<file path="src/rtl/alu_pkg.sv">
// Shared ALUOp constants, operation and FSM state encodings for the execute stage.
// ALU_MUL_EN adds the MUL state used by the shift-add multiplier.
package alu_pkg;

    localparam logic [1:0] ALUOP_R    = 2'b00;
    localparam logic [1:0] ALUOP_I    = 2'b01;
    localparam logic [1:0] ALUOP_B    = 2'b10;
    localparam logic [1:0] ALUOP_ADDR = 2'b11;

    localparam logic [6:0] F7_BASE = 7'b0000000;
    localparam logic [6:0] F7_ALT  = 7'b0100000;
    localparam logic [6:0] F7_MUL  = 7'b0000001;

    typedef enum logic [3:0] {
        ALU_ADD, ALU_SUB, ALU_SLL, ALU_SLT, ALU_SLTU, ALU_XOR,
        ALU_SRL, ALU_SRA, ALU_OR, ALU_AND, ALU_MUL
    } alu_op_e;

`ifdef ALU_MUL_EN
    typedef enum logic [1:0] {ST_IDLE, ST_SHIFT, ST_MUL, ST_DONE} state_e;
`else
    typedef enum logic [1:0] {ST_IDLE, ST_SHIFT, ST_DONE} state_e;
`endif

    function automatic logic is_shift(alu_op_e op);
        return op inside {ALU_SLL, ALU_SRL, ALU_SRA};
    endfunction

endpackage

</file>
<file path="src/rtl/alu_op_decode.sv">
// Combinational ALU control: alu_op/func3/func7 -> operation and illegal flag.
// MUL encodings decode only when ALU_MUL_EN is defined.
module alu_op_decode
    import alu_pkg::*;
(
    input  logic [1:0] alu_op,
    input  logic [2:0] func3,
    input  logic [6:0] func7,
    output alu_op_e    op,
    output logic       illegal
);

    alu_op_e base;

    always_comb begin
        base = ALU_ADD;
        unique case (func3)
            3'b000:  base = ALU_ADD;
            3'b001:  base = ALU_SLL;
            3'b010:  base = ALU_SLT;
            3'b011:  base = ALU_SLTU;
            3'b100:  base = ALU_XOR;
            3'b101:  base = ALU_SRL;
            3'b110:  base = ALU_OR;
            default: base = ALU_AND;
        endcase
    end

    always_comb begin
        op      = base;
        illegal = 1'b0;
        unique case (alu_op)
            ALUOP_R: begin
                if (func7 == F7_ALT && func3 == 3'b000)
                    op = ALU_SUB;
                else if (func7 == F7_ALT && func3 == 3'b101)
                    op = ALU_SRA;
`ifdef ALU_MUL_EN
                else if (func7 == F7_MUL && func3 == 3'b000)
                    op = ALU_MUL;
`endif
                else if (func7 != F7_BASE)
                    illegal = 1'b1;
            end
            ALUOP_I: begin
                // Immediate high bits only matter where they encode shift type.
                if (func3 == 3'b001)
                    illegal = (func7 != F7_BASE);
                else if (func3 == 3'b101) begin
                    if (func7 == F7_ALT)
                        op = ALU_SRA;
                    else
                        illegal = (func7 != F7_BASE);
                end
            end
            ALUOP_B: begin
                op      = ALU_SUB;
                illegal = (func3[2:1] == 2'b01);
            end
            default: op = ALU_ADD;
        endcase
        if (illegal)
            op = ALU_ADD;
    end

endmodule

</file>
<file path="src/rtl/alu_seq_exec.sv">
// Multi-cycle execute stage: iterative shifter behind valid/ready handshakes.
// ALU_MUL_EN enables a 1-bit-per-cycle shift-add multiplier.
module alu_seq_exec
    import alu_pkg::*;
#(
    parameter int XLEN       = 32,
    parameter int SHIFT_STEP = 4
) (
    input  logic            clk,
    input  logic            rst,
    input  logic            in_valid,
    output logic            in_ready,
    input  logic [1:0]      alu_op,
    input  logic [2:0]      func3,
    input  logic [6:0]      func7,
    input  logic [XLEN-1:0] src_a,
    input  logic [XLEN-1:0] src_b,
    output logic            out_valid,
    input  logic            out_ready,
    output logic [XLEN-1:0] out_result,
    output logic            out_zero,
    output logic            out_lt,
    output logic            out_illegal,
    output logic            busy
);

    localparam int SW = $clog2(XLEN);
    localparam int CW = SW + 1;
    localparam logic [CW-1:0] STEP = CW'(SHIFT_STEP);

    state_e          state;
    alu_op_e         op_q;
    alu_op_e         dec_op;
    logic            dec_ill;
    logic [XLEN-1:0] acc;
    logic [XLEN-1:0] fast;
    logic [XLEN-1:0] shifted;
    logic [CW-1:0]   cnt;
    logic [CW-1:0]   step;
    logic [SW-1:0]   shamt;
    logic            accept;
    logic            lt_v;

    alu_op_decode u_dec (
        .alu_op  (alu_op),
        .func3   (func3),
        .func7   (func7),
        .op      (dec_op),
        .illegal (dec_ill)
    );

    assign shamt     = src_b[SW-1:0];
    assign in_ready  = (state == ST_IDLE) || (state == ST_DONE && out_ready);
    assign out_valid = (state == ST_DONE);
    assign busy      = (state != ST_IDLE);
    assign accept    = in_valid && in_ready;
    assign step      = (cnt > STEP) ? STEP : cnt;

    always_comb begin
        lt_v = 1'b0;
        if (alu_op == ALUOP_B && !dec_ill)
            lt_v = func3[1] ? (src_a < src_b)
                            : ($signed(src_a) < $signed(src_b));
    end

    // Shifts land here only with shamt == 0, so passing src_a through is exact.
    always_comb begin
        fast = src_a;
        unique case (dec_op)
            ALU_ADD:  fast = src_a + src_b;
            ALU_SUB:  fast = src_a - src_b;
            ALU_SLT:  fast = XLEN'($signed(src_a) < $signed(src_b));
            ALU_SLTU: fast = XLEN'(src_a < src_b);
            ALU_XOR:  fast = src_a ^ src_b;
            ALU_OR:   fast = src_a | src_b;
            ALU_AND:  fast = src_a & src_b;
            default:  fast = src_a;
        endcase
    end

    always_comb begin
        shifted = acc;
        unique case (op_q)
            ALU_SLL: shifted = acc << step;
            ALU_SRA: shifted = XLEN'($signed(acc) >>> step);
            default: shifted = acc >> step;
        endcase
    end

`ifdef ALU_MUL_EN
    logic [XLEN-1:0] opb;
    logic [XLEN-1:0] mul_sum;
    assign mul_sum = out_result + (opb[0] ? acc : '0);
`endif

    always_ff @(posedge clk) begin
        if (rst) begin
            state       <= ST_IDLE;
            op_q        <= ALU_ADD;
            acc         <= '0;
            cnt         <= '0;
            out_result  <= '0;
            out_zero    <= 1'b0;
            out_lt      <= 1'b0;
            out_illegal <= 1'b0;
`ifdef ALU_MUL_EN
            opb         <= '0;
`endif
        end else if (accept) begin
            op_q        <= dec_op;
            acc         <= src_a;
            out_illegal <= dec_ill;
            out_lt      <= lt_v;
`ifdef ALU_MUL_EN
            opb         <= src_b;
`endif
            if (dec_ill) begin
                out_result <= '0;
                out_zero   <= 1'b1;
                state      <= ST_DONE;
            end else if (is_shift(dec_op) && shamt != '0) begin
                cnt   <= CW'(shamt);
                state <= ST_SHIFT;
            end
`ifdef ALU_MUL_EN
            else if (dec_op == ALU_MUL) begin
                cnt        <= CW'(XLEN);
                out_result <= '0;
                state      <= ST_MUL;
            end
`endif
            else begin
                out_result <= fast;
                out_zero   <= (fast == '0);
                state      <= ST_DONE;
            end
        end else begin
            unique case (state)
                ST_SHIFT: begin
                    acc <= shifted;
                    cnt <= cnt - step;
                    if (cnt == step) begin
                        out_result <= shifted;
                        out_zero   <= (shifted == '0);
                        state      <= ST_DONE;
                    end
                end
`ifdef ALU_MUL_EN
                ST_MUL: begin
                    out_result <= mul_sum;
                    acc        <= acc << 1;
                    opb        <= opb >> 1;
                    cnt        <= cnt - CW'(1);
                    if (cnt == CW'(1)) begin
                        out_zero <= (mul_sum == '0);
                        state    <= ST_DONE;
                    end
                end
`endif
                ST_DONE: if (out_ready) state <= ST_IDLE;
                default: ;
            endcase
        end
    end

endmodule

</file>
<file path="config.mk">
export PLATFORM = ihp-sg13g2
export DESIGN_NAME = alu_seq_exec
export DESIGN_NICKNAME = d
export VERILOG_FILES = /design/src/rtl/alu_pkg.sv /design/src/rtl/alu_op_decode.sv /design/src/rtl/alu_seq_exec.sv
export SDC_FILE = /design/constraint.sdc
export NUM_CORES = 1
export LEC_CHECK = 0
export BUFFER_PORTS_ARGS = -buffer_cell sg13g2_buf_2
export CAP_MARGIN = 15
export CELL_PAD_IN_SITES_DETAIL_PLACEMENT = 1
export CELL_PAD_IN_SITES_GLOBAL_PLACEMENT = 2
export CORE_UTILIZATION = 34
export DETAILED_ROUTE_END_ITERATION = 8
export PLACE_DENSITY_LB_ADDON = 0.25
export SKIP_LAST_GASP = 1
export SLEW_MARGIN = 20
export SYNTH_ARGS = -nofsm -noshare
export SYNTH_HDL_FRONTEND = slang
export SYNTH_SLANG_ARGS = --single-unit
</file>
<file path="constraint.sdc">
create_clock -name clk -period 2.6 [get_ports clk]
set_input_delay 0.26 -clock clk [delete_from_list [all_inputs] [get_ports clk]]
set_output_delay 0.26 -clock clk [all_outputs]
set_load 0.005 [all_outputs]
</file>
<file path="ihp-sg13g2_excerpts/config.mk">
# From ihp-sg13g2/config.mk (excerpt)
# A value set with ?= is a default, which the design's own settings replace.
export DONT_USE_CELLS += \
sg13g2_lgcp_1 \
sg13g2_sighold \
sg13g2_slgcp_1 \
sg13g2_dfrbp_2
export CORE_MARGIN ?= 17.5
export PLACE_DENSITY ?= 0.65
export MIN_ROUTING_LAYER    ?= Metal2
export MAX_ROUTING_LAYER    ?= Metal5
</file>
<file path="ihp-sg13g2_excerpts/tech.lef">
# From ihp-sg13g2/lef/sg13g2_tech.lef (excerpt)
LAYER Metal1
  TYPE ROUTING ;
  DIRECTION HORIZONTAL ;
  PITCH 0.42 ;
  WIDTH 0.16 ;
END Metal1
LAYER Metal2
  TYPE ROUTING ;
  DIRECTION VERTICAL ;
  PITCH 0.48 ;
  WIDTH 0.20 ;
END Metal2
LAYER Metal3
  TYPE ROUTING ;
  DIRECTION HORIZONTAL ;
  PITCH 0.42 ;
  WIDTH 0.20 ;
END Metal3
LAYER Metal4
  TYPE ROUTING ;
  DIRECTION VERTICAL ;
  PITCH 0.48 ;
  WIDTH 0.20 ;
END Metal4
LAYER Metal5
  TYPE ROUTING ;
  DIRECTION HORIZONTAL ;
  PITCH 0.42 ;
  WIDTH 0.20 ;
END Metal5
# From ihp-sg13g2/lef/sg13g2_stdcell.lef (excerpt)
SITE CoreSite
  CLASS CORE ;
  SIZE 0.48 BY 3.78 ;
END CoreSite
</file>
<file path="ihp-sg13g2_excerpts/setRC.tcl">
# From ihp-sg13g2/setRC.tcl (excerpt)
# kohm/um and pF/um, for estimates until the routed wires are extracted.
set_layer_rc -layer Metal2 -resistance 2.53519E-03 -capacitance 1.69121E-04
set_layer_rc -layer Metal3 -resistance 1.54329E-03 -capacitance 1.82832E-04
set_layer_rc -layer Metal4 -resistance 6.31424E-04 -capacitance 1.66454E-04
set_layer_rc -layer Metal5 -resistance 6.84051E-04 -capacitance 8.57431E-05
set_wire_rc -signal -resistance 2.07259E-03 -capacitance 1.73072E-04
set_wire_rc -clock -resistance 2.48603E-03 -capacitance 1.44812E-04
</file>
<file path="ihp-sg13g2_excerpts/cells.lib">
/* Excerpt of the cell library that the flow read, with its values unchanged. Cells: for some kinds
   of gate, the type with the most total area after synthesis of the first run. Some cells of the
   worst setup path after layout of the first run are included. Delay tables are given for some arcs
   of that path. Of an arc's conditions, only those that set its delay on the path are kept. Other
   cells, attributes and tables are omitted. */
/* ihp-sg13g2/lib/sg13g2_stdcell_typ_1p20V_25C.lib */
library (sg13g2_stdcell_typ_1p20V_25C) {
  delay_model : table_lookup;
  capacitive_load_unit (1,pf);
  leakage_power_unit : "1pW";
  time_unit : "1ns";
  voltage_unit : "1V";
  nom_temperature : 25;
  nom_voltage : 1.2;
  operating_conditions (sg13g2_stdcell_typ_1p20V_25C) {
    process : 1;
    temperature : 25;
    voltage : 1.2;
  }
  lu_table_template (TIMING_DELAY_7x7ds1) {
    variable_1 : input_net_transition;
    variable_2 : total_output_net_capacitance;
  }
  cell (sg13g2_a21o_1) {
    area : 12.7008;
    pin (X) {
      direction : "output";
      function : "((A1*A2)+B1)";
      timing () {
        related_pin : "A2";
        timing_sense : positive_unate;
        timing_type : combinational;
        when : "!B1";
        cell_fall (TIMING_DELAY_7x7ds1) {
          index_1 ("0.0186, 0.0966, 0.174, 0.3294, 0.6408, 1.263, 2.5074");
          index_2 ("0.001, 0.0234, 0.039, 0.0648, 0.108, 0.18, 0.3");
          values ( \
            "0.100553, 0.165033, 0.201213, 0.259171, 0.355489, 0.515701, 0.782203", \
            "0.131804, 0.196942, 0.23306, 0.291116, 0.387456, 0.548023, 0.814058", \
            "0.153553, 0.220067, 0.256482, 0.31468, 0.411171, 0.57123, 0.837844", \
            "0.18601, 0.25557, 0.292401, 0.350942, 0.447564, 0.607951, 0.87445", \
            "0.229472, 0.306266, 0.343796, 0.40263, 0.499519, 0.660145, 0.926723", \
            "0.282862, 0.371853, 0.412092, 0.472445, 0.56862, 0.728643, 0.996356", \
            "0.351107, 0.459021, 0.503041, 0.567354, 0.664991, 0.826321, 1.09324" \
          );
        }
      }
    }
    pin (A1) {
      direction : "input";
      capacitance : 0.00271758;
    }
    pin (A2) {
      direction : "input";
      capacitance : 0.00280734;
    }
    pin (B1) {
      direction : "input";
      capacitance : 0.00263163;
    }
  }
  cell (sg13g2_a21oi_1) {
    area : 9.072;
    cell_leakage_power : 114.477;
    pin (Y) {
      direction : "output";
      function : "!((A1*A2)+B1)";
    }
    pin (A1) {
      direction : "input";
      capacitance : 0.00301392;
    }
    pin (A2) {
      direction : "input";
      capacitance : 0.00304949;
    }
    pin (B1) {
      direction : "input";
      capacitance : 0.00287829;
    }
  }
  cell (sg13g2_dfrbpq_1) {
    area : 48.9888;
    cell_leakage_power : 510.516;
    pin (Q) {
      direction : "output";
      function : "IQ";
    }
    pin (CLK) {
      direction : "input";
      capacitance : 0.00276968;
    }
    pin (D) {
      direction : "input";
      capacitance : 0.00141962;
    }
    pin (RESET_B) {
      direction : "input";
      capacitance : 0.00508666;
    }
    ff (IQ,IQN) {
      clear : "RESET_B'";
      clocked_on : "CLK";
      next_state : "D";
    }
  }
  cell (sg13g2_nor2_1) {
    area : 7.2576;
    cell_leakage_power : 82.9235;
    pin (Y) {
      direction : "output";
      function : "!(A+B)";
    }
    pin (A) {
      direction : "input";
      capacitance : 0.00304068;
    }
    pin (B) {
      direction : "input";
      capacitance : 0.00291906;
    }
  }
  cell (sg13g2_nor4_2) {
    area : 21.7728;
    pin (Y) {
      direction : "output";
      function : "!(A+B+C+D)";
      timing () {
        related_pin : "C";
        timing_sense : negative_unate;
        timing_type : combinational;
        cell_rise (TIMING_DELAY_7x7ds1) {
          index_1 ("0.0186, 0.0966, 0.174, 0.3294, 0.6408, 1.263, 2.5074");
          index_2 ("0.001, 0.0468, 0.078, 0.1296, 0.216, 0.36, 0.6");
          values ( \
            "0.0914896, 0.366506, 0.550948, 0.855455, 1.36546, 2.2153, 3.6316", \
            "0.115165, 0.392629, 0.577629, 0.883228, 1.39341, 2.24354, 3.6603", \
            "0.13108, 0.416917, 0.602156, 0.908036, 1.41844, 2.26848, 3.6865", \
            "0.153907, 0.466131, 0.653109, 0.959166, 1.47017, 2.32141, 3.73868", \
            "0.184139, 0.555214, 0.753106, 1.06475, 1.57717, 2.42881, 3.84633", \
            "0.230443, 0.693614, 0.92144, 1.25852, 1.78741, 2.64101, 4.05772", \
            "0.308915, 0.898428, 1.17894, 1.57503, 2.16212, 3.05847, 4.48963" \
          );
        }
      }
    }
    pin (A) {
      direction : "input";
      capacitance : 0.00575888;
    }
    pin (B) {
      direction : "input";
      capacitance : 0.00571716;
    }
    pin (C) {
      direction : "input";
      capacitance : 0.00567206;
    }
    pin (D) {
      direction : "input";
      capacitance : 0.00553397;
    }
  }
  cell (sg13g2_or4_1) {
    area : 14.5152;
    pin (X) {
      direction : "output";
      function : "(A+B+C+D)";
      timing () {
        related_pin : "A";
        timing_sense : positive_unate;
        timing_type : combinational;
        cell_fall (TIMING_DELAY_7x7ds1) {
          index_1 ("0.0186, 0.0966, 0.174, 0.3294, 0.6408, 1.263, 2.5074");
          index_2 ("0.001, 0.0234, 0.039, 0.0648, 0.108, 0.18, 0.3");
          values ( \
            "0.186325, 0.273292, 0.314355, 0.376627, 0.47518, 0.635858, 0.90263", \
            "0.21251, 0.299456, 0.341238, 0.403, 0.501472, 0.662333, 0.928837", \
            "0.231399, 0.318971, 0.360401, 0.422785, 0.520952, 0.681753, 0.948369", \
            "0.259576, 0.349301, 0.391453, 0.454151, 0.552887, 0.713769, 0.980452", \
            "0.297874, 0.392412, 0.436033, 0.500334, 0.599201, 0.760749, 1.0277", \
            "0.342544, 0.448359, 0.494647, 0.560988, 0.661532, 0.823234, 1.09098", \
            "0.390952, 0.517973, 0.570618, 0.642783, 0.748923, 0.912335, 1.18113" \
          );
        }
      }
    }
    pin (A) {
      direction : "input";
      capacitance : 0.00258785;
    }
    pin (B) {
      direction : "input";
      capacitance : 0.00249715;
    }
    pin (C) {
      direction : "input";
      capacitance : 0.00246439;
    }
    pin (D) {
      direction : "input";
      capacitance : 0.00238229;
    }
  }
}
</file>
# Cells and area after synthesis of the first run, for the excerpt's cell types
[synth_cell_usage]
columns = ["lib_cell", "n", "area_um2"]
rows = [
  ["dfrbpq_1", 79, 3870.1],
  ["nor2_1", 270, 1959.6],
  ["a21oi_1", 199, 1805.3],
  ["a21o_1", 38, 482.6],
  ["or4_1", 11, 159.7],
  ["nor4_2", 4, 87.1],
  ["other types (34)", 1312, 13666.1],
  ["total", 1913, 22030.5],
]

# Worst setup path after layout of the first run, arc by arc
# With extracted wires. A load is pins plus wire; the timer also models wire resistance, so a delay can differ from the table's value at that load.
[layout_launch]
kind = "input port to flip-flop"
input_arrival_ns = 0.2600
[layout_arcs]
columns = ["lib_cell", "arc", "edge_in_out", "input_wire_delay_ns", "in_slew_ns", "output_load_pF", "arc_delay_ns"]
rows = [
  ["buf_2", "A->X", "fall->fall", 0.0000, 0.0001, 0.0037, 0.0560],
  ["or4_1", "A->X", "fall->fall", 0.0000, 0.0189, 0.0081, 0.2141],
  ["or4_1", "D->X", "fall->fall", 0.0001, 0.0565, 0.0119, 0.1954],
  ["a21o_1", "A2->X", "fall->fall", 0.0002, 0.0694, 0.0116, 0.1515],
  ["a221oi_1", "B1->Y", "fall->rise", 0.0002, 0.0524, 0.0034, 0.1288],
  ["buf_2", "A->X", "rise->rise", 0.0000, 0.1134, 0.0309, 0.1452],
  ["buf_1", "A->X", "rise->rise", 0.0007, 0.0740, 0.0089, 0.0967],
  ["nand2b_1", "A_N->Y", "rise->rise", 0.0001, 0.0463, 0.0147, 0.1040],
  ["nand4_1", "C->Y", "rise->fall", 0.0003, 0.0747, 0.0043, 0.1242],
  ["nand4_1", "D->Y", "fall->rise", 0.0000, 0.1129, 0.0053, 0.0872],
  ["nand3_1", "B->Y", "rise->fall", 0.0000, 0.0621, 0.0184, 0.1762],
  ["nor4_2", "C->Y", "fall->rise", 0.0004, 0.1739, 0.0082, 0.1759],
  ["nand4_1", "C->Y", "rise->fall", 0.0001, 0.1507, 0.0069, 0.1671],
  ["nor4_2", "C->Y", "fall->rise", 0.0001, 0.1242, 0.0045, 0.1425],
  ["nand4_1", "B->Y", "rise->fall", 0.0000, 0.1086, 0.0183, 0.2437],
  ["nor4_2", "D->Y", "fall->rise", 0.0004, 0.2493, 0.0086, 0.1670],
  ["nand4_1", "B->Y", "rise->fall", 0.0001, 0.1571, 0.0044, 0.1405],
  ["or4_1", "C->X", "fall->fall", 0.0000, 0.0985, 0.0092, 0.2241],
  ["a21oi_2", "A1->Y", "fall->rise", 0.0001, 0.0600, 0.0026, 0.0606],
]
[layout_capture]
arrival_ns = 3.0635
t_required_ns = 2.7876
path_slack_ns = -0.2758

==> results of run 1 <==
==> power by group through the flow <==
stage / Clock, W / Sequential (W) / Combinational [W]
CTS: 0.00143 / 0.00196 / 0.00223
floorplan: 0 / 0.00189 / 0.00135
finish: 0.00140 / 0.00196 / 0.00231
detailed placement: 0 / 0.00198 / 0.00217
global placement: 0 / 0.00197 / 0.00211
global route: 0.00148 / 0.00198 / 0.00253
==> area by class of cell <==
cell class / count / area [um2] / share of cell area (%)
clock inverter: 1 / 5.44 / 0.0197
multi-input combinational: 1491 / 15600 / 56.5
inverter: 64 / 359 / 1.30
timing repair buffer: 758 / 6440 / 23.4
sequential: 79 / 3870 / 14.0
tie: 79 / 573 / 2.08
clock buffer: 17 / 749 / 2.72
==> cells in the final DEF, fill, tap and decap left out, types with 23 or more instances in the layout <==
cell type / count
buf_4: 23
buf_2: 191
a22oi_1: 47
dfrbpq_1: 79
inv_1: 59
or2_1: 23
and2_1: 50
tiehi: 79
o21ai_1: 155
nor3_1: 81
nand2b_1: 43
nand2_1: 162
a221oi_1: 89
nand3_1: 46
nor2b_1: 46
mux2_1: 36
a21o_1: 35
mux4_1: 33
a21oi_1: 190
nor2_1: 263
nand4_1: 32
buf_1: 522
==> path summary, 6_finish.rpt <==
check                                          start                           to  slack (ps)  depth (start not counted)
worst max-delay path                        func7[6]        out_zero$_SDFFE_PP0P_        -280                         19
worst min-delay path                             rst  out_result[31]$_SDFFE_PP0P_         150                          2
worst max register to register   cnt[2]$_SDFFE_PP0P_        out_zero$_SDFFE_PP0P_         -20                         14
worst min register to register  op_q[1]$_SDFFE_PP0P_         op_q[1]$_SDFFE_PP0P_         310                          2
==> per-stage QoR <==
step | setup TNS, ps | hold slack, ps
floorplan | -219 | 274
global placement | -6000 | 290
detailed placement | -7400 | 301
CTS | -361 | 105
global route | -2380 | 125
finish | -640 | 155
==> flip-flops by register name, summed over array words and instances (netlist names) <==
name and count:
acc 32, cnt 6, op_q 4, out_illegal 1, out_lt 1, out_result 32, out_zero 1, state 2
==> routing by layer <==
metal / vias to the layer above / GRT usage (%) / wire, um
Metal1: 7864 / - / -
Metal2: 7741 / 30.6 / 40300
Metal3: 580 / 19.8 / 36300
Metal4: 20 / 0.551 / 4730
Metal5: - / 0 / 142
==> kinds of logic (layout without fill, tap and decap cells) <==
| logic type | count (synthesis) | count (layout) |
|---|---|---|
| and+or+nand+nor | 864 | 864 |
| xor gates and xnor gates | 24 | 24 |
| buffers and inverters | 342 | 840 |
| other | 1 | 79 |
| AOI/OAI and AO/OA | 534 | 534 |
| DFF | 79 | 79 |
| muxes | 69 | 69 |
==> timing repair <==
| item | in CTS | in global routing |
|---|---|---|
| resized for setup | 41 | 68 |
| setup buffers | 27 | 30 |
| setup endpoints to repair | 12 | 15 |
| pin swaps | 45 | 96 |
| hold buffers | 0 | 0 |
==> flow_summary.toml, run 1 <==
[place]
dp_cells = 2426
gp_congestion = 0.511
placed_area_um2 = 25800
hpwl_um = 68100
io_buffers = 117
pre_cts_ws_ps = -815

[die]
core_area_um2 = 63300
die_y_um = 290
io_pins = 118
initial_core_util_pct = 34.8
die_w_um = 290
rows = 66
tap_cells = 0
die_area_um2 = 83800

[pwr]
p_comb_share_pct = 40.7
internal-power_w = 0.00374
power.density_nw_per_um2 = 206
pwr-share-seq_pct = 34.6
ir_drop_mv = 4.64
p_leak_nw = 2100
net-switching-power_w = 0.00193
clkPwrFrac_pct = 24.7
finalPower_w = 0.00567
switching_share_pct = 34.0

[setup_path]
critPathTopFamily = "simple AND/OR/NAND/NOR gates"
crit_chain = "buf_2 -> or4_1 -> or4_1 -> a21o_1 -> a221oi_1 -> buf_2 -> buf_1 -> nand2b_1 -> nand4_1 -> nand4_1 -> nand3_1 -> nor4_2 -> nand4_1 -> nor4_2 -> nand4_1 -> nor4_2 -> nand4_1 -> or4_1 -> a21oi_2"
critPathMostFrequentCell = "nand4_1"
worstPathArrival_ps = 3060
slowest_delay_ps = 240
start_kind = "input port"
crit_path_end_kind = "flip-flop"
path_class = "input port to flip-flop"
cpMaxStageDelayCell = "nand4_1"
crit_fanout = 5
cp_num_buf_inv = 3
worstPathRequired_ps = 2790

[clock_tree]
insertion_delay_ps = 310
numCtsBuffers = 17
clk_pin_slew_ps = 30
cts_max_level = 4
cts_tree = "done"
numClockSinks = 79
clock_tree.root_cell = "buf_8"
clockBufferDepth = 2

[sta]
slew_headroom_pct = 82.2
clock.fmax_mhz = 348
worst_pin_slew_ps = 446
layout_setup_ws_ps = -276
post-route-period-util_pct = 111
hold_viol = 0
drv_fanout = 1
period_needed_ps = 2880
report.final.slew_viol_count = 0
finClkSkew_ps = 5.32
setup_viol = 6
rsz0062_at_grt = "yes"

[cells_and_area]
fillers = 4960
diodes = 0
fin_area_um2 = 27600
fin_cells = 2489
drive_gt1_share_pct = 13.1
final_core_util_pct = 43.5
nNetsFinal = 2570
synthToLayoutAreaGrowth_pct = 25.1

[synthesis]
syn-instance-count = 1913
yosysSeqAreaShare_pct = 17.6
synth_compound_area_share_pct = 25.3
synth_xor_area_share_pct = 1.58
ys_warn_count = 1
synth_comb_area_leader = "simple AND/OR/NAND/NOR gates"
syn_avg_cell_area_um2 = 11.5
synth.distinct_cells = 40
synthSimpleGateAreaFrac_pct = 33.9
ys_seq_elements = 79
synth.area.mux_share_pct = 8.67
synth.area.top_cells = "dfrbpq_1 18%, nor2_1 8.9%, a21oi_1 8.2%"
synth_flop_cell = "dfrbpq_1"
yosysTopAreaCellShare_pct = 17.6
synth_top_cells_by_count = "270 x nor2_1, 199 x a21oi_1, 195 x buf_1"
synth_most_common_cell = "nor2_1"
yosys.area.top_type = "dfrbpq_1"
netlist_area_um2 = 22000

[global_routing]
grt_pass1_vias = 16400
antenna_found_initial = 0
grt_overflow = 0
grt_max_degree = 17
grt_pass1_wl_um = 121000
grt.total_usage_pct = 12.5

[drt]
dr.first_iter.drc_count = 1199
dr.pass1.iters = 5
avgRoutedWirePerCell_um = 32.7
wirelength_um = 81400
drc = 0
ant_nets = 0
vias = 16200
routed_via_density = 6.51

[outcome]
violations = "max-fanout violations, negative setup slack"
status = "finished with violations"

[job]
drv_cap = 0

[worst_hold_path]
hp-class = "input port to flip-flop"
(Power assumes the default switching activity.)
==> inputs of run 2 (changes only) <==
Settings changed: BUFFER_PORTS_ARGS -buffer_cell sg13g2_buf_2 to not set, CORE_UTILIZATION 34 to 36, DONT_BUFFER_PORTS set to 1, PLACE_DENSITY_LB_ADDON 0.25 to 0.1, SYNTH_HIERARCHICAL set to 1.
==> flow_summary.toml, run 2 <==
[outcome]
status = "finished with violations"
violations = "max-fanout violations, negative setup slack"

[synthesis]
yosys.area.top_type = "dfrbpq_1"
synth_most_common_cell = "nor2_1"
syn-instance-count = 1953
synth.area.mux_share_pct = 10.3
synth_compound_area_share_pct = 25.6
synth_comb_area_leader = "simple AND/OR/NAND/NOR gates"
synth_flop_cell = "dfrbpq_1"
synth.distinct_cells = 38
yosysSeqAreaShare_pct = 17.4
syn_avg_cell_area_um2 = 11.4
synth_xor_area_share_pct = 3.26
ys_warn_count = 4
synth.area.top_cells = "dfrbpq_1 17%, a21oi_1 8.9%, o21ai_1 8.6%"
synth_top_cells_by_count = "235 x nor2_1, 221 x buf_1, 219 x a21oi_1"
synthSimpleGateAreaFrac_pct = 31.6
ys_seq_elements = 79
yosysTopAreaCellShare_pct = 17.4
netlist_area_um2 = 22300

[global_routing]
grt_pass1_vias = 15800
grt_overflow = 0
grt_pass1_wl_um = 120000
grt.total_usage_pct = 13.0
antenna_found_initial = 0
grt_max_degree = 73

[sta]
drv_fanout = 1
layout_setup_ws_ps = -481
worst_pin_slew_ps = 501
clock.fmax_mhz = 325
post-route-period-util_pct = 119
hold_viol = 0
setup_viol = 13
rsz0062_at_grt = "yes"
report.final.slew_viol_count = 0
fin_setup_tns_ps = -3390
slew_headroom_pct = 80.0
period_needed_ps = 3080
finClkSkew_ps = 10.6

[cells_and_area]
mostFrequentLayoutCell = "buf_1"
synthToLayoutAreaGrowth_pct = 19.7
top_regs = "acc x32, out_result x32, cnt x6"
layout_common_cells = "489 x buf_1, 227 x nor2_1, 214 x a21oi_1"
fillers = 4773
diodes = 0
drive_gt1_share_pct = 7.96
fin_cells = 2386
nNetsFinal = 2467

[setup_path]
regToRegSetupSlack_ps = 40
crit_chain = "nor2b_2 -> a221oi_1 -> a21o_2 -> a221oi_1 -> buf_2 -> a221oi_1 -> a21oi_2 -> a221oi_1 -> buf_2 -> a21oi_2 -> o21ai_1 -> nand3_1 -> a221oi_1 -> o21ai_1 -> a221oi_1 -> buf_2 -> o21ai_1 -> a22oi_1 -> buf_1 -> nand2_1 -> or4_1 -> o21ai_1"
cp-endpoint = "out_zero$_SDFFE_PP0P_"
critPathTopFamily = "compound AO/OA/AOI/OAI gates"
r2r_start = "cnt[3]$_SDFFE_PP0P_"
worstPathRequired_ps = 2780
critPathMostFrequentCell = "a221oi_1"
ff2ff_path_depth = 19
slowest_delay_ps = 260
cpMaxStageDelayCell = "a221oi_1"
cp.depth = 22
crit_fanout = 10
start_kind = "input port"
cp_num_buf_inv = 4
cp-startpoint = "src_b[0]"
r2r-end = "out_zero$_SDFFE_PP0P_"
path_class = "input port to flip-flop"
worstPathArrival_ps = 3260
crit_path_end_kind = "flip-flop"

[drt]
avgRoutedWirePerCell_um = 34.0
wl_metal3_um = 35500
dr.pass1.iters = 4
wl_metal2_um = 42200
vias = 15700
route.metal4.wl_um = 3300
routed_via_density = 6.58
drc = 0
ant_nets = 0
wirelength_um = 81100
dr.first_iter.drc_count = 1246

[place]
hpwl_um = 65700
dp_cells = 2269
gp_congestion = 0.493
io_buffers = 0
pre_cts_ws_ps = -940

[pwr]
p_comb_share_pct = 35.5
pwr-share-seq_pct = 36.7
p_leak_nw = 2010
power.density_nw_per_um2 = 184
clkPwrFrac_pct = 27.8
internal-power_w = 0.00342
switching_share_pct = 30.3
net-switching-power_w = 0.00149
ir_drop_mv = 7.36

[clock_tree]
clk_pin_slew_ps = 30
clock_tree.root_cell = "buf_8"
cts_max_level = 4
numClockSinks = 79
cts_tree = "done"
numCtsBuffers = 17
clockBufferDepth = 2
insertion_delay_ps = 310

[job]
drv_cap = 0

[worst_hold_path]
min_path_cells = 1
hp-class = "input port to flip-flop"

[die]
core_area_um2 = 61000
tap_cells = 0
rows = 65
io_pins = 118
die_area_um2 = 80500
die_w_um = 284
die_y_um = 284
initial_core_util_pct = 36.5
==> run 2: worst register-to-register path: stages, from the launching register on <==
cell,delay (ps)
dfrbpq_1,180
nor3_1,140
nand2_1,120
buf_4,100
nor2_1,70
a21oi_1,90
buf_4,100
or2_1,120
a21oi_2,100
nand4_1,170
nor4_2,140
nand4_1,160
nor3_1,110
buf_2,110
nand3_1,90
nor4_2,130
nand4_1,140
nor4_1,130
nand3b_1,110
o21ai_1,100
==> run 2: area by class of cell <==
| type | instances | area (um2) | area share (%) |
|---|---|---|---|
| multi-input cells | 1539 | 16000 | 59.9 |
| repair buffers | 602 | 5100 | 19.1 |
| flip-flops and latches | 79 | 3870 | 14.5 |
| clock buffers | 17 | 749 | 2.81 |
| tie cells | 79 | 573 | 2.15 |
| inverters | 69 | 394 | 1.48 |
| clock inverters | 1 | 5.44 | 0.0204 |
==> run 2: cell families (layout without fill, tap and decap cells) <==
kind of cell | Yosys count | count (layout)
AO/OA/AOI/OAI | 567 | 567
flip-flops | 79 | 79
XOR/XNOR | 50 | 50
AND/OR/NAND/NOR | 840 | 840
multiplexers | 82 | 82
buffers and inverters | 334 | 689
other | 1 | 79
==> run 2: worst min path at each step <==
stage,startpoint,end,slack (ps)
2_1_floorplan,op_q[3]$_SDFFE_PP0P_,op_q[3]$_SDFFE_PP0P_,280
3_3_place_gp,op_q[3]$_SDFFE_PP0P_,op_q[3]$_SDFFE_PP0P_,280
3_5_place_dp,op_q[1]$_SDFFE_PP0P_,op_q[1]$_SDFFE_PP0P_,290
4_1_cts,rst,out_result[25]$_SDFFE_PP0P_,5
5_1_grt,rst,out_result[18]$_SDFFE_PP0P_,4
6_report,rst,state[0]$_SDFFE_PP0P_,10
==> run 2: what timing repair did <==
action | CTS | global route
hold buffers | 1 | 0
pin swaps | 60 | 59
setup buffers | 91 | 44
hold endpoints to repair | 2 | 0
resized for setup | 47 | 50
endpoints found under the setup margin | 21 | 24
==> run 2: power groups by stage <==
stage          Combinational [W]  Clock (W)  Sequential (W)
6_report                 0.00174    0.00137         0.00180
5_1_grt                  0.00191    0.00144         0.00181
4_1_cts                  0.00166    0.00139         0.00181
3_5_place_dp             0.00155          0         0.00182
3_3_place_gp             0.00153          0         0.00182
2_1_floorplan            0.00103          0         0.00177
==> run 2: metrics by stage <==
step / cell area (um2) / power (W) / hold slack (ps) / utilization (%)
2_1_floorplan: 22900 / 0.00281 / 276 / -
3_3_place_gp: 24700 / 0.00334 / 283 / 40.5
3_5_place_dp: 24700 / 0.00337 / 294 / 40.5
4_1_cts: 26300 / 0.00485 / 5.31 / 43.1
5_1_grt: 26700 / 0.00517 / 3.72 / 43.7
6_report: 26700 / 0.00491 / 14.0 / 43.7
==> run 2: routing by layer <==
| metal | up-vias | global-route usage [%] | part of all wire (%) |
|---|---|---|---|
| Metal1 | 7694 | - | - |
| Metal2 | 7553 | 32.9 | 52 |
| Metal3 | 450 | 20.3 | 44 |
| Metal4 | 2 | 0.246 | 4.1 |
| Metal5 | - | 0 | 0.044 |
==> inputs of run 3 (changes only) <==
Settings changed: SKIP_CTS_REPAIR_TIMING set to 1.
Clock period 2.6 ns to 2.8 ns, I/O delays scaled along.
==> flow_summary.toml, run 3 (synthesis results as in run 2) <==
[setup_path]
r2r-end = "out_zero$_SDFFE_PP0P_"
r2r_start = "cnt[3]$_SDFFE_PP0P_"
regToRegSetupSlack_ps = 240
start_kind = "input port"
critPathTopFamily = "simple AND/OR/NAND/NOR gates"
crit_fanout = 5
path_class = "input port to flip-flop"
slowest_delay_ps = 210
cp_num_buf_inv = 6
cpMaxStageDelayCell = "nand4_1"
worstPathRequired_ps = 2970
crit_path_end_kind = "flip-flop"
worstPathArrival_ps = 3260
ff2ff_path_depth = 18

[global_routing]
grt.total_usage_pct = 12.7
grt_overflow = 0
grt_pass1_vias = 15200
antenna_found_initial = 0
grt_pass1_wl_um = 116000
grt_max_degree = 74

[pwr]
p_leak_nw = 2080
power.density_nw_per_um2 = 174
ir_drop_mv = 4.08

[drt]
wl_metal2_um = 40600
vias = 15200
routed_via_density = 6.70
ant_nets = 0
dr.first_iter.drc_count = 966
wl_metal3_um = 34800
avgRoutedWirePerCell_um = 34.7
wirelength_um = 78800
drc = 0
dr.pass1.iters = 5
route.metal4.wl_um = 3410

[die]
die_y_um = 284
tap_cells = 0
io_pins = 118
die_area_um2 = 80500
die_w_um = 284
initial_core_util_pct = 36.5
rows = 65
core_area_um2 = 61000

[sta]
report.final.slew_viol_count = 0
period_needed_ps = 3080
drv_fanout = 1
finClkSkew_ps = 5.34
post-route-period-util_pct = 110
slew_headroom_pct = 79.2
worst_pin_slew_ps = 521
clock.fmax_mhz = 324
rsz0062_at_grt = "yes"
setup_viol = 6
hold_viol = 0
layout_setup_ws_ps = -282
fin_hold_ws_ps = 44.9

[cells_and_area]
layout_common_cells = "408 x buf_1, 230 x nor2_1, 217 x a21oi_1"
top_regs = "acc x32, out_result x32, cnt x6"
drive_gt1_share_pct = 6.34
diodes = 0
fin_cells = 2272
nNetsFinal = 2353
fin_area_um2 = 25400
mostFrequentLayoutCell = "buf_1"
synthToLayoutAreaGrowth_pct = 14.1

[outcome]
status = "finished with violations"
violations = "max-fanout violations, negative setup slack"

[place]
pre_cts_ws_ps = -744
dp_cells = 2234
io_buffers = 0
hpwl_um = 64800
gp_congestion = 0.487
placed_area_um2 = 24300

[clock_tree]
clockBufferDepth = 2
cts_tree = "done"
insertion_delay_ps = 300
numCtsBuffers = 17
cts_max_level = 4
clock_tree.root_cell = "buf_8"
numClockSinks = 79
clk_pin_slew_ps = 30

[worst_hold_path]
min_to = "out_result[23]$_SDFFE_PP0P_"
hp-class = "input port to flip-flop"
min_path_cells = 1
hp-start = "rst"

[job]
drv_cap = 0
run 3: cell types whose count changed in the layout (fill, tap and decap cells not counted), moves of 3 or more:
cell | previous run | this run
nor2_2 | 9 | 6
buf_1 | 489 | 408
nor2_1 | 227 | 230
nand2_1 | 209 | 213
buf_8 | 26 | 8
buf_2 | 58 | 50
buf_4 | 29 | 23
a21oi_2 | 10 | 7
a21oi_1 | 214 | 217
nand2_2 | 7 | 3
run 3: cell type report:
class | instances | area (um2)
Clock inverter | 1 | 5.44
Fill cell | 4804 | 35600
Inverter | 69 | 388
Tie cell | 79 | 573
Sequential cell | 79 | 3870
Multi-Input combinational cell | 1539 | 15900
Timing Repair Buffer | 488 | 3910
Clock buffer | 17 | 749
run 3: where the power goes:
part | internal (W) | switching, W | total [W]
Combinational | 0.000599 | 0.000866 | 0.00147
Sequential | 0.00162 | 0.0000578 | 0.00168
Clock | 0.000856 | 0.000410 | 0.00127
run 3: layer usage:
layer,GRT usage [%],vias to the layer above,part of all wire [%]
Metal1,-,7441,-
Metal2,31.8,7367,51
Metal5,0,-,0.0063
Metal3,19.9,408,44
Metal4,0.192,2,4.3
run 3: worst reg2reg max path: stages, from the launching register on:
cell,delay [ps]
dfrbpq_1,180
nor3_1,150
nand2_1,140
nor2_1,100
a21oi_1,90
buf_4,100
or2_1,120
a21oi_2,100
nand4_1,150
nor4_2,180
nand4_1,210
buf_1,120
nor3_2,70
nand3_1,130
nor4_2,120
nand4_1,150
nor4_2,140
nand3b_1,100
o21ai_1,90
run 3: how the worst max path moves through the flow:
stage                  start                     to  slack, ps  depth (start not counted)
floorplan           src_b[0]  out_zero$_SDFFE_PP0P_       -210                         24
global placement    func3[0]  out_zero$_SDFFE_PP0P_       -690                         24
detailed placement  func7[0]  out_zero$_SDFFE_PP0P_       -740                         24
CTS                 func7[0]  out_zero$_SDFFE_PP0P_       -410                         24
global route        src_b[0]  out_zero$_SDFFE_PP0P_       -460                         22
finish              func3[0]  out_zero$_SDFFE_PP0P_       -280                         25
run 3: stage by stage:
stage	TNS (ps)	util, %	total power [W]
floorplan	-446	-	0.00261
CTS	-1830	41.0	0.00438
detailed placement	-7020	39.8	0.00309
global placement	-5840	39.8	0.00307
global route	-2900	41.7	0.00463
finish	-648	41.7	0.00441
